## src/rtl/wb_initiator_arbiter.sv

```systemverilog
// Round-robin arbiter sharing one Wishbone target port between N_INIT initiators.
// The grant is locked for the whole CYC period. A watchdog raises a one-cycle ERR
// toward the granted initiator when a strobed beat stalls for TIMEOUT cycles.
module wb_initiator_arbiter #(
  parameter int unsigned N_INIT     = 2,
  parameter int unsigned ADDR_WIDTH = 32,
  parameter int unsigned DATA_WIDTH = 32,
  parameter int unsigned TIMEOUT    = 16
) (
  input  logic                           clock,
  input  logic                           reset,
  input  logic [N_INIT*ADDR_WIDTH-1:0]   i_adr,
  input  logic [N_INIT*DATA_WIDTH-1:0]   i_dat_w,
  output logic [DATA_WIDTH-1:0]          i_dat_r,
  input  logic [N_INIT*DATA_WIDTH/8-1:0] i_sel,
  input  logic [N_INIT-1:0]              i_stb,
  input  logic [N_INIT-1:0]              i_cyc,
  input  logic [N_INIT-1:0]              i_we,
  output logic [N_INIT-1:0]              i_ack,
  output logic [N_INIT-1:0]              i_err,
  output logic [ADDR_WIDTH-1:0]          t_adr,
  output logic [DATA_WIDTH-1:0]          t_dat_w,
  input  logic [DATA_WIDTH-1:0]          t_dat_r,
  output logic [DATA_WIDTH/8-1:0]        t_sel,
  output logic                           t_stb,
  output logic                           t_cyc,
  output logic                           t_we,
  input  logic                           t_ack,
  input  logic                           t_err,
  output logic [N_INIT-1:0]              gnt
);

  localparam int unsigned SEL_WIDTH = DATA_WIDTH / 8;
  localparam int unsigned IDX_W     = (N_INIT > 1) ? $clog2(N_INIT) : 1;
  localparam int unsigned WDOG_W    = (TIMEOUT > 0) ? $clog2(TIMEOUT + 1) : 1;
  localparam logic [WDOG_W-1:0] WDOG_LAST = (TIMEOUT > 0) ? WDOG_W'(TIMEOUT - 1) : '0;
  localparam logic [IDX_W-1:0]  IDX_LAST  = IDX_W'(N_INIT - 1);

  typedef enum logic [0:0] {StIdle, StBusy} state_e;

  state_e              state_q;
  logic [N_INIT-1:0]   gnt_q;
  logic [IDX_W-1:0]    gidx_q;
  logic [IDX_W-1:0]    rr_ptr_q;
  logic [WDOG_W-1:0]   wdog_q;

  logic                busy;
  logic                wdog_fire;
  logic [WDOG_W-1:0]   wdog_d;
  logic                pick_valid;
  logic [IDX_W-1:0]    pick_idx;
  logic [N_INIT-1:0]   pick_onehot;
  logic [IDX_W-1:0]    rr_next;

  assign busy = (state_q == StBusy);
  assign gnt  = gnt_q;

  // Pick the first requester at or after rr_ptr, wrapping modulo N_INIT.
  always_comb begin
    int unsigned cand;
    cand        = 0;
    pick_valid  = 1'b0;
    pick_idx    = '0;
    pick_onehot = '0;
    for (int unsigned off = 0; off < N_INIT; off++) begin
      cand = (32'(rr_ptr_q) + off) % N_INIT;
      if (!pick_valid && i_cyc[cand]) begin
        pick_valid = 1'b1;
        pick_idx   = IDX_W'(cand);
      end
    end
    pick_onehot[pick_idx] = 1'b1;
    rr_next = (gidx_q == IDX_LAST) ? '0 : gidx_q + 1'b1;
  end

  // Route the granted slice to the target; the data/address mux keeps the last grant when idle.
  always_comb begin
    t_adr   = i_adr[gidx_q*ADDR_WIDTH +: ADDR_WIDTH];
    t_dat_w = i_dat_w[gidx_q*DATA_WIDTH +: DATA_WIDTH];
    t_sel   = i_sel[gidx_q*SEL_WIDTH +: SEL_WIDTH];
    t_cyc   = busy & i_cyc[gidx_q];
    t_stb   = busy & i_stb[gidx_q];
    t_we    = busy & i_we[gidx_q];
    i_dat_r = t_dat_r;
    i_ack   = '0;
    i_err   = '0;
    if (busy && i_cyc[gidx_q] && i_stb[gidx_q]) begin
      i_ack[gidx_q] = t_ack;
      i_err[gidx_q] = t_err | wdog_fire;
    end
  end

  // Watchdog: count stalled strobed cycles; a target response always wins over the timeout.
  always_comb begin
    wdog_fire = (TIMEOUT != 0) && busy && t_stb && !t_ack && !t_err && (wdog_q == WDOG_LAST);
    wdog_d    = '0;
    if ((TIMEOUT != 0) && busy && t_stb && !t_ack && !t_err && !wdog_fire) begin
      wdog_d = wdog_q + 1'b1;
    end
  end

  // Grant FSM: lock the grant for the whole CYC period, then force one idle cycle.
  always_ff @(posedge clock) begin
    if (reset) begin
      state_q  <= StIdle;
      gnt_q    <= '0;
      gidx_q   <= '0;
      rr_ptr_q <= '0;
      wdog_q   <= '0;
    end else begin
      unique case (state_q)
        StIdle: begin
          wdog_q <= '0;
          if (pick_valid) begin
            state_q <= StBusy;
            gidx_q  <= pick_idx;
            gnt_q   <= pick_onehot;
          end
        end
        StBusy: begin
          wdog_q <= wdog_d;
          if (!i_cyc[gidx_q]) begin
            state_q  <= StIdle;
            gnt_q    <= '0;
            rr_ptr_q <= rr_next;
            wdog_q   <= '0;
          end
        end
        default: begin
          state_q <= StIdle;
          gnt_q   <= '0;
        end
      endcase
    end
  end

endmodule

```

## config.mk

```make
export PLATFORM = ihp-sg13g2
export DESIGN_NAME = wb_initiator_arbiter
export DESIGN_NICKNAME = d
export VERILOG_FILES = /design/src/rtl/wb_initiator_arbiter.sv
export SDC_FILE = /design/constraint.sdc
export NUM_CORES = 1
export LEC_CHECK = 0
export BUFFER_PORTS_ARGS = -buffer_cell sg13g2_buf_2
export CAP_MARGIN = 40
export CORE_UTILIZATION = 31
export CTS_BUF_LIST = sg13g2_buf_8
export DETAILED_ROUTE_END_ITERATION = 7
export PLACE_DENSITY = 0.9
export SYNTH_ARGS = -nofsm -noshare
export SYNTH_HDL_FRONTEND = slang
export SYNTH_SLANG_ARGS = --single-unit
```

## constraint.sdc

```tcl
create_clock -name clock -period 1.25 [get_ports clock]
set_clock_uncertainty 0.2 [all_clocks]
set_input_delay 0.0625 -clock clock [delete_from_list [all_inputs] [get_ports clock]]
set_output_delay 0.0625 -clock clock [all_outputs]
set_load 0.05 [all_outputs]
```

== Yosys cells after proc, flatten, opt, wreduce, memory -nomap -nowiden ==
Cells that the tools add are included.
Operators by class
  $add $sub $neg: 3
  order comparisons: 6
  equality and inequality tests: 3
  shifts and indexed selects: 3
  mux-type cells: 30
  bitwise gates (word level): 8
  reduce and logical (&&, ||, !) cells: 17
Operator list (count)
  variable part select 64 x 7 -> 32 bit: 2
  two-way mux 1 bit: 19
  logical AND 1 bit: 10
  two-way mux 5 bit: 2
  one-hot mux 5 bit (2 select lines): 1
  less-than comparator 1 x 2 -> 1 bit, second input constant: 4
  two-way mux 2 bit: 4
  variable part select 8 x 4 -> 4 bit: 1
  AND reduction 2 bit: 3
  adder 5 x 1 -> 5 bit, second input constant: 1
  equality test 5 x 4 -> 1 bit, second input constant: 1
  bitwise AND 2 bit: 2
  logical NOT 1 bit: 4
  != test 2 bit, second input constant: 2
  one-hot mux 2 bit (2 select lines): 1
  bitwise AND 1 bit: 3
  adder 1 bit, second input constant: 2
  demux 1 bit (select 1 bit): 2
  greater-or-equal comparator 1 bit, second input constant: 2
  inverter 1 bit: 2
  one-hot mux 1 bit (2 select lines): 1
  OR 1 bit: 1
Storage, ports and cells
  register bits after elaboration: 10
  bits of input ports: 178
  output and inout port bits: 109

== Depth between registers and ports, before layout ==
Gate-level depths: netlist of run 1.
  depth after elaboration: 12
  gate-level depth with buffers: 4
  gate-level depth less buffers: 3

== Least setup slack after synthesis of run 1 ==
OpenSTA, ideal clock, no wires.
  kind: register -> output
  start point: register gidx_q
  end point: output port i_err[0]
  arrival time: 919 ps
  data required time: 988 ps
  slack: 69 ps
  stages on the path, launching flop included: 5
  path buffers: 1
  cells stage by stage: dfrbpq_1 > buf_8 > mux2_1 > nand4_1 > a21oi_1
Between the ends
  cells in the longest elaborated chain, start to end: 10
  elaborated cells between the ends (all ways): 19
  those cells by class: order compare: 2; mux: 7; bitwise: 3; reduce/logical: 7
RTL lines
  from (decl): line 43  | logic [IDX_W-1:0] gidx_q;
  from (signal assigned): line 116  | gidx_q <= pick_idx;
  two-way mux 1 bit (implied by the code) (2 in a row): line 82, 87
  bitwise AND 1 bit: line 82  | t_stb = busy & i_stb[gidx_q];
  logical AND 1 bit (4 in a row): line 95  | wdog_fire = (TIMEOUT != 0) && busy && t_stb && !t_ack && !t_err && (wdog_q == WDOG_LAST);
  OR 1 bit: line 89  | i_err[gidx_q] = t_err | wdog_fire;
  bitwise AND 2 bit (no source line)
  two-way mux 2 bit *: line 87  | if (busy && i_cyc[gidx_q] && i_stb[gidx_q]) begin
  to (decl): line 20  | output logic [N_INIT-1:0] i_err,
Every way passes the cells marked *; elsewhere a longest branch is shown, timed or not. The select of a mux whose other input is x is not followed.

== Worst setup path after layout of run 1 ==
  start point: register wdog_q[2]
  end point: output port i_err[1]
Between the ends
  cells in the longest elaborated chain, start to end: 5
RTL lines
  from (decl): line 45  | logic [WDOG_W-1:0] wdog_q;
  from (signal assigned): line 121  | wdog_q <= wdog_d;
  equality test 5 x 4 -> 1 bit: line 95
  logical AND 1 bit: line 95
  OR 1 bit: line 89
  bitwise AND 2 bit (no source line)
  two-way mux 2 bit: line 87
Every way passes these cells.

==> impl_metrics.toml, run 1 <==
[worst_setup_path]
critPathKind = "reg2out"
crit_path_end_kind = "output pin"
cp_slowest_stage_delay_ns = 0.20
cp.arrival_ns = 0.96
worstPathCellList = "and4_1, nand4_1, a21oi_1, buf_4"
crit_path_top_delay_cell = "dfrbpq_1"
path_max_fanout = 3
required_ns = 0.99
worstSetupStartpointType = "register"

[final_layout]
layout_commonest_cell = "buf_2"
n_antenna_cell = 0
final_util_pct = 66.5
drive_above_1_share_pct = 56.7
layout_common_cells = "buf_2, mux2_1, dlygate4sd3_1"
synthToLayoutAreaGrowth_pct = 102
finalNetCount = 603

[synth]
synth_top_area_share_pct = 48.1
synth-seq-area-share_pct = 18.8
synth_xor_xnor_area_share_pct = 1.67
synth_area_leader_cell = "mux2_1"
syn-instance-count = 178
syn_area_um2 = 2610
synth_comb_area_leader = "multiplexers"
ys_seq_elements = 10
yosys.cell_types.count = 25
muxShareOfSynthArea_pct = 48.8
synth_compound_area_share_pct = 4.59
synth-simple-area-share_pct = 11.6
avgSynthCellArea_um2 = 14.6
ys_warn_count = 1
synth.area.top_cells = "mux2_1, dfrbpq_1, buf_1"

[global_route]
grt_max_degree = 9
grt_pass1_wl_um = 21800
grt-ovfl-total = 0
antenna_found_initial = 0
grt_pass1_vias = 2278
grt_usage_pct = 13.1

[power]
peakVddDrop_mv = 4.09
p_sw_share_pct = 40.6
cellLeakagePower_uw = 0.224
p_int_uw = 1090
power.switching_uw = 749
pwr_density_cell_nw_per_um2 = 349
clkPwrFrac_pct = 13.6
seqPwrFrac_pct = 24.9
total_power_uw = 1840
comb_power_share_pct = 61.5

[worst_hold_path]
hold_class = "in2reg"

[placement]
port_buffers = 222
hpwlAfterDp_um = 12100
place_congestion = 0.606
pre_cts_ws_ns = 0.0569

[clock_network]
cts_root_buf = "buf_8"
path_clk_slew_ns = 0.02
cts.sinks = 10
cts_setup_buffers = 0
cts_made_buffers = 3
cts.path.max_buffers = 2
htree_levels = 1
clock_latency_ns = 0.12
cts_tree = "done"

[sta]
timing.final.crit_period_ns = 1.23
fin_crit_sh_pct = 98.2
holdWs_ns = -0.00627
drv_fanout = 0
setup_viol_count_final = 0
slew_headroom_pct = 89.7
rsz0062_at_grt = "true"
setup_tns_ns = 0
fmaxAchievable_ghz = 0.815
worst_pin_slew_ns = 0.258
slew_viol_final = 0
setup_slack_ns = 0.0226
finalHoldViolCount = 5

[detailed_routing]
totalWireLength_um = 16900
first_iter_violations = 210
dr.pass1.iters = 4
num_vias = 2398
avgViaCountPerCell = 5.67
ant_nets = 0
drc = 0
wire_per_inst_um = 39.9

[floorplan]
pin_count = 287
placementRows = 23
start_util_pct = 32.9
die_height_um = 127
tapCellCount = 0
core_area_um2 = 7930
dieArea_um2 = 16000
die_w_um = 127

[outcome]
violations = "hold timing"
status = "finished with violations"

[job]
maxCapViolations = 0
[routing by layer]
layer   part of all wire [%]  routed length [um]  track usage [%]  vias up
Metal1                     -                   -                -     1086
Metal2                    52                8750             34.5     1177
Metal3                    41                7010             18.7      129
Metal4                   6.3                1070             1.37        6
Metal5                  0.37                  62                0        -
[synthesized netlist by cell type]
cell type and n:
nor2_1 5, and4_1 1, a22oi_1 3, nand4_1 3, nand2_1 4, buf_2 7
buf_1 33, a221oi_1 1, nand2_2 1, buf_8 1, xor2_1 2, xnor2_1 1
and2_1 2, a21oi_1 6, tiehi 1, inv_1 8, dfrbpq_1 10, nand2b_1 2
nor3_1 1, nor4_1 4, nor2b_1 6, mux2_1 69, nand3_1 4, o21ai_1 2
mux2_2 1
[final timing paths]
| kind | start | to | slack, ns | cells after the start |
|---|---|---|---|---|
| worst max-delay path | wdog_q[2] | i_err[1] | 0.02 | 4 |
| worst min-delay path | t_ack | wdog_q[4] | -0.006 | 4 |
| worst max register to register | gidx_q | wdog_q[1] | 0.15 | 3 |
| worst min register to register | wdog_q[4] | wdog_q[4] | 0.10 | 2 |
[critical path: cells and delay by family (launching register included)]
| family | cells | cell delay [ns] |
|---|---|---|
| compound gates | 1 | 0.13 |
| flops | 1 | 0.20 |
| buf+inv | 1 | 0.16 |
| simple gates | 2 | 0.35 |
[kinds of logic after synthesis]
| kind of cell | after synthesis |
|---|---|
| buffers and inverters | 49 |
| DFF | 10 |
| AOI/OAI and AO/OA | 12 |
| muxes | 70 |
| other | 1 |
| and+or+nand+nor | 33 |
| xor gates and xnor gates | 3 |
[power groups by stage]
stage	Combinational, uW	Clock, uW	Sequential (uW)
6_report	1130	251	458
3_3_place_gp	907	0	461
5_1_grt	1170	269	460
4_1_cts	1090	258	458
3_5_place_dp	926	0	461
2_1_floorplan	673	0	467
[state kept, by name (all words and copies together), names as in the netlist]
signal,flops
gnt,2
wdog_q,5
rr_ptr_q,1
gidx_q,1
busy,1
[stage by stage]
step / instances / area, um2
floorplan: 187 / 2670
global placement: 385 / 4540
detailed placement: 385 / 4540
CTS: 423 / 5200
global route: 423 / 5270
finish: 423 / 5270
[what timing repair did]
| action | in CTS | in global routing |
|---|---|---|
| hold buffers | 35 | 0 |
| gates resized for setup | 7 | 14 |
| endpoints found under the hold margin | 42 | 0 |
| endpoints found under the setup margin | 55 | 18 |
| cloned | 0 | 0 |
[area by class of cell]
cell class	count	area, um2
clock buffers	3	70.8
fillers	379	2660
repair buffers	274	2860
tie cells	10	72.6
inverters	8	43.5
flip-flops and latches	10	492
multi-input cells	118	1740
Note: power is estimated with default switching activity, not from simulation.
==> run 2, diff against run 1 <==
--- a/config.mk
+++ b/config.mk
@@ -5,12 +5,14 @@
 export SDC_FILE = /design/constraint.sdc
 export NUM_CORES = 1
 export LEC_CHECK = 0
+export ABC_AREA = 1
 export BUFFER_PORTS_ARGS = -buffer_cell sg13g2_buf_2
 export CAP_MARGIN = 40
 export CORE_UTILIZATION = 31
 export CTS_BUF_LIST = sg13g2_buf_8
 export DETAILED_ROUTE_END_ITERATION = 7
-export PLACE_DENSITY = 0.9
+export GPL_ROUTABILITY_DRIVEN = 0
+export PLACE_DENSITY = 0.91
 export SYNTH_ARGS = -nofsm -noshare
 export SYNTH_HDL_FRONTEND = slang
 export SYNTH_SLANG_ARGS = --single-unit
==> impl_metrics.toml, run 2 <==
[outcome]
status = "completed"

[final_layout]
n_antenna_cell = 0
drive_above_1_share_pct = 58.5
top_register = "wdog_q"
largest_reg_flops = 5
synthToLayoutAreaGrowth_pct = 104
layout_common_cells = "buf_2, mux2_1, dlygate4sd3_1"
final_util_pct = 66.9
finalNetCount = 607
fin_cells = 427
layout_commonest_cell = "buf_2"
fin_area_um2 = 5280

[global_route]
grt_pass1_vias = 2296
grt-ovfl-total = 0
antenna_found_initial = 0
grt_usage_pct = 12.7
grt_pass1_wl_um = 21200
grt_max_degree = 9

[power]
pwr_density_cell_nw_per_um2 = 338
total_power_uw = 1780
peakVddDrop_mv = 8.45
cellLeakagePower_uw = 0.218

[sta]
rsz0062_at_grt = "true"
drv_fanout = 0
timing.final.crit_period_ns = 1.22
worst_pin_slew_ns = 0.269
fmaxAchievable_ghz = 0.820
slew_headroom_pct = 89.3
fin_crit_sh_pct = 97.6
slew_viol_final = 0
finalHoldViolCount = 0
setup_viol_count_final = 0
setup_tns_ns = 0

[worst_setup_path]
cp_common_cell = "buf_8"
critPathLaunch = "i_cyc[1]"
cp_slowest_stage_delay_ns = 0.38
worstSetupStartpointType = "primary input"
critPathKind = "in2out"
crit_path_end_kind = "output pin"
crit_path_top_delay_cell = "dlygate4sd3_1"
required_ns = 0.99
cp.arrival_ns = 0.96
path_max_fanout = 5
worstReg2RegStart = "gidx_q"
worstPathCellList = "dlygate4sd3_1, buf_8, nand2_2, nor2_1, nor2b_1, buf_8"

[detailed_routing]
totalWireLength_um = 16200
wire_per_inst_um = 37.9
num_vias = 2300
dr.pass1.iters = 4
wl_metal3_um = 7070
avgViaCountPerCell = 5.39
first_iter_violations = 107
wl_metal4_um = 1040
ant_nets = 0
drc = 0
drt-metal2-wl_um = 8070

[synth]
ys_warn_count = 1
synth-main-ff-cell = "dfrbpq_1"
synth-seq-area-share_pct = 18.9
synth_area_leader_cell = "mux2_1"
ys_seq_elements = 10
synth_commonest_cells = "mux2_1, buf_1, dfrbpq_1, inv_1"
synthMostInstantiatedCell = "mux2_1"
syn_area_um2 = 2590
syn-instance-count = 181
yosys.cell_types.count = 23
synth.area.top_cells = "mux2_1, dfrbpq_1, buf_1"
synth_top_area_share_pct = 47.7
avgSynthCellArea_um2 = 14.3

[floorplan]
tapCellCount = 0
placementRows = 23
die_height_um = 126
dieArea_um2 = 16000
die_w_um = 126
core_area_um2 = 7890
start_util_pct = 32.8
pin_count = 287

[clock_network]
htree_levels = 1
cts.sinks = 10
cts_tree = "done"
clock_latency_ns = 0.12
cts.path.max_buffers = 2
cts_made_buffers = 3
cts_root_buf = "buf_8"
path_clk_slew_ns = 0.02

[worst_hold_path]
hold_class = "in2reg"
hold_start = "i_cyc[0]"

[placement]
place_area_um2 = 4460
place_inst = 386
port_buffers = 222
hpwlAfterDp_um = 11600

[job]
maxCapViolations = 0
-- run 2: changes by cell type after synthesis, moves of 2 or more --
cell,before,now
inv_1,8,10
nor3_1,1,7
nand4_1,3,0
o21ai_1,2,5
nor4_1,4,0
nand2_1,4,6
a22oi_1,3,0
nand2_2,1,4
nor2b_1,6,3
nand3_1,4,6
-- run 2: path summary, 6_finish.rpt --
check                                 end  slack, ns  depth (start not counted)
worst max-delay path             i_err[1]       0.03                          6
worst min-delay path               gnt[1]       0.06                          4
worst max register to register  wdog_q[2]       0.11                          6
worst min register to register  wdog_q[4]       0.09                          2
-- run 2: per-stage QoR --
stage	hold WS, ns	worst slack (ns)
floorplan	-0.0848	0.0856
global placement	-0.0748	0.0465
detailed placement	-0.0748	0.00815
CTS	0.0471	0.00760
global route	0.0841	-0.0276
finish	0.0615	0.0303
-- run 2: final cells by class --
class	count	area, um2
multi-input combinational	119	1730
clock buffer	3	70.8
sequential	10	492
tie	10	72.6
inverter	11	61.7
timing repair buffer	274	2850
fill	385	2610
-- run 2: report_power, final --
part	internal [uW]	switching (uW)
clock	176	75.8
sequential	449	6.49
combinational	435	640
-- run 2: routing by layer --
layer   vias up  global-route usage, %  share of wire [%]
Metal5        -                      0                  0
Metal4        0                   2.50                6.5
Metal3       86                   18.9                 44
Metal2     1133                   31.1                 50
Metal1     1081                      -                  -
-- run 2: what timing repair did --
action,CTS,global route
setup buffers,0,1
endpoints found under the hold margin,42,0
resized for setup,10,17
setup endpoints to repair,61,42
hold buffers,37,0
pin swaps,0,1
-- run 2: cells by family (layout without fill, tap and decap cells) --
family	after synthesis	in the layout	synth area share, %
muxes	68	68	47.7
other	1	10	0.281
DFF	10	10	18.9
and+or+nand+nor	36	36	12.3
AOI/OAI and AO/OA	12	12	4.42
buffers and inverters	51	288	14.7
xor gates and xnor gates	3	3	1.68
-- run 2: worst max-delay path, delay by kind of cell --
family                 cells  cell delay (ns)
and+or+nand+nor            3             0.30
buffers and inverters      3             0.58
==> run 3, diff against run 2 <==
--- a/config.mk
+++ b/config.mk
@@ -8,6 +8,7 @@
 export ABC_AREA = 1
 export BUFFER_PORTS_ARGS = -buffer_cell sg13g2_buf_2
 export CAP_MARGIN = 40
+export CORE_MARGIN = 25
 export CORE_UTILIZATION = 31
 export CTS_BUF_LIST = sg13g2_buf_8
 export DETAILED_ROUTE_END_ITERATION = 7
==> constraint.sdc (replaced) <==
create_clock -name clock -period 1.25 [get_ports clock]
set_clock_uncertainty 0.2 [all_clocks]
set_input_delay 0.3125 -clock clock [delete_from_list [all_inputs] [get_ports clock]]
set_output_delay 0.3125 -clock clock [all_outputs]
set_load 0.05 [all_outputs]
==> impl_metrics.toml, run 3 (synthesis gave the netlist of run 2 again) <==
[outcome]
status = "finished with violations"
violations = "setup timing"

[placement]
port_buffers = 222
hpwlAfterDp_um = 13700
place_area_um2 = 4720
place_inst = 409

[worst_hold_path]
hold_class = "reg2reg"

[final_layout]
top_register = "wdog_q"
drive_above_1_share_pct = 65.5
multi_input_area_um2 = 1780
fin_cells = 420
largest_reg_flops = 5
final_util_pct = 72.5
num-fill-cells = 333
layout_commonest_cell = "buf_2"
layout_common_cells = "buf_2, mux2_1, buf_4"
finalNetCount = 600
fin_area_um2 = 5720
n_antenna_cell = 0
synthToLayoutAreaGrowth_pct = 121
regArea_um2 = 492

[worst_setup_path]
crit_path_end_kind = "output pin"
path_max_fanout = 8
worstReg2RegStart = "gidx_q"
r2r_slack_ns = 0.01
required_ns = 0.74
cp.arrival_ns = 0.92
crit_end = "t_adr[30]"
critPathKind = "reg2out"
critPathLaunch = "gidx_q"
worstSetupStartpointType = "register"
rr_endpoint = "wdog_q[4]"
rr_worst_depth = 8

[floorplan]
start_util_pct = 32.8
placementRows = 23
die_height_um = 141
dieArea_um2 = 20000
tapCellCount = 0
core_area_um2 = 7890
pin_count = 287
die_w_um = 141

[clock_network]
cts.sinks = 10
cts_tree = "done"
htree_levels = 1
cts_made_buffers = 3
clock_latency_ns = 0.13
path_clk_slew_ns = 0.03
cts_root_buf = "buf_8"
cts.path.max_buffers = 2

[sta]
finalHoldViolCount = 0
holdWs_ns = 0.0917
timing.final.crit_period_ns = 1.43
fmaxAchievable_ghz = 0.697
drv_fanout = 0
setup_slack_ns = -0.184
slew_viol_final = 0
fin_crit_sh_pct = 115
slew_headroom_pct = 92.0
worst_pin_slew_ns = 0.201
rsz0062_at_grt = "true"
setup_viol_count_final = 74

[detailed_routing]
first_iter_violations = 216
wl_metal4_um = 799
wire_per_inst_um = 41.6
avgViaCountPerCell = 5.47
dr.pass1.iters = 4
drt-metal2-wl_um = 8660
drc = 0
totalWireLength_um = 17500
ant_nets = 0
wl_metal3_um = 8010
num_vias = 2298

[global_route]
grt_max_degree = 9
grt-ovfl-total = 0
grt_pass1_vias = 2316
grt_pass1_wl_um = 22100
antenna_found_initial = 0
grt_usage_pct = 10.9

[power]
peakVddDrop_mv = 2.86
cellLeakagePower_uw = 0.209
pwr_density_cell_nw_per_um2 = 323

[job]
maxCapViolations = 0
[run 3: cell types whose count changed in the layout (fill, tap and decap cells not counted), sizes merged]
| cell | before | now |
|---|---|---|
| buf | 240 | 270 |
| dlygate4sd3 | 37 | 0 |
[run 3: metal layers]
layer,share of wire [%],global-route usage (%)
Metal2,50,26.4
Metal3,46,17.8
Metal4,4.6,0.187
Metal5,0,0.109
[run 3: area by class of cell]
| class | instances | share of cell area, % |
|---|---|---|
| Sequential cell | 10 | 8.60 |
| Inverter | 11 | 1.14 |
| Clock buffer | 3 | 1.24 |
| Multi-Input combinational cell | 119 | 31.2 |
| Timing Repair Buffer | 267 | 56.6 |
| Tie cell | 10 | 1.27 |
[run 3: worst min-delay path by stage]
stage	from	to	slack (ns)	cells after the start
after floorplan	wdog_q[4]	wdog_q[4]	0.06	2
after global placement	wdog_q[4]	wdog_q[4]	0.08	2
after detailed placement	rr_ptr_q	rr_ptr_q	0.08	2
after CTS	rr_ptr_q	rr_ptr_q	0.09	2
after global routing	rr_ptr_q	rr_ptr_q	0.12	2
final	rr_ptr_q	rr_ptr_q	0.09	2
[run 3: stage by stage]
stage | power, uW | worst slack, ns | setup TNS, ns
after global routing | 1900 | -0.226 | -13.93
after detailed placement | 1360 | -0.161 | -8.85
after CTS | 1790 | -0.162 | -9.06
after global placement | 1350 | -0.149 | -7.60
after floorplan | 1100 | -0.0321 | -0.0736
final | 1840 | -0.184 | -10.64
[run 3: repair_timing]
action | 4_1_cts | 5_1_grt
pin swaps | 4 | 12
hold endpoints to repair | 0 | 0
setup buffers | 6 | 4
gates cloned | 0 | 0
endpoints found under the setup margin | 77 | 84
gates resized for setup | 117 | 18
hold buffers | 0 | 0
[run 3: report_power, final]
| group | switching [uW] | total [uW] | internal (uW) |
|---|---|---|---|
| clock network | 82.6 | 259 | 176 |
| logic | 588 | 1130 | 543 |
| registers | 4.76 | 453 | 449 |
[run 3: critical path, stage by stage, from the launching register on]
cell and delay, ns:
dfrbpq_2 0.21, buf_2 0.09, buf_8 0.09, buf_8 0.09, mux2_1 0.18, buf_4 0.12
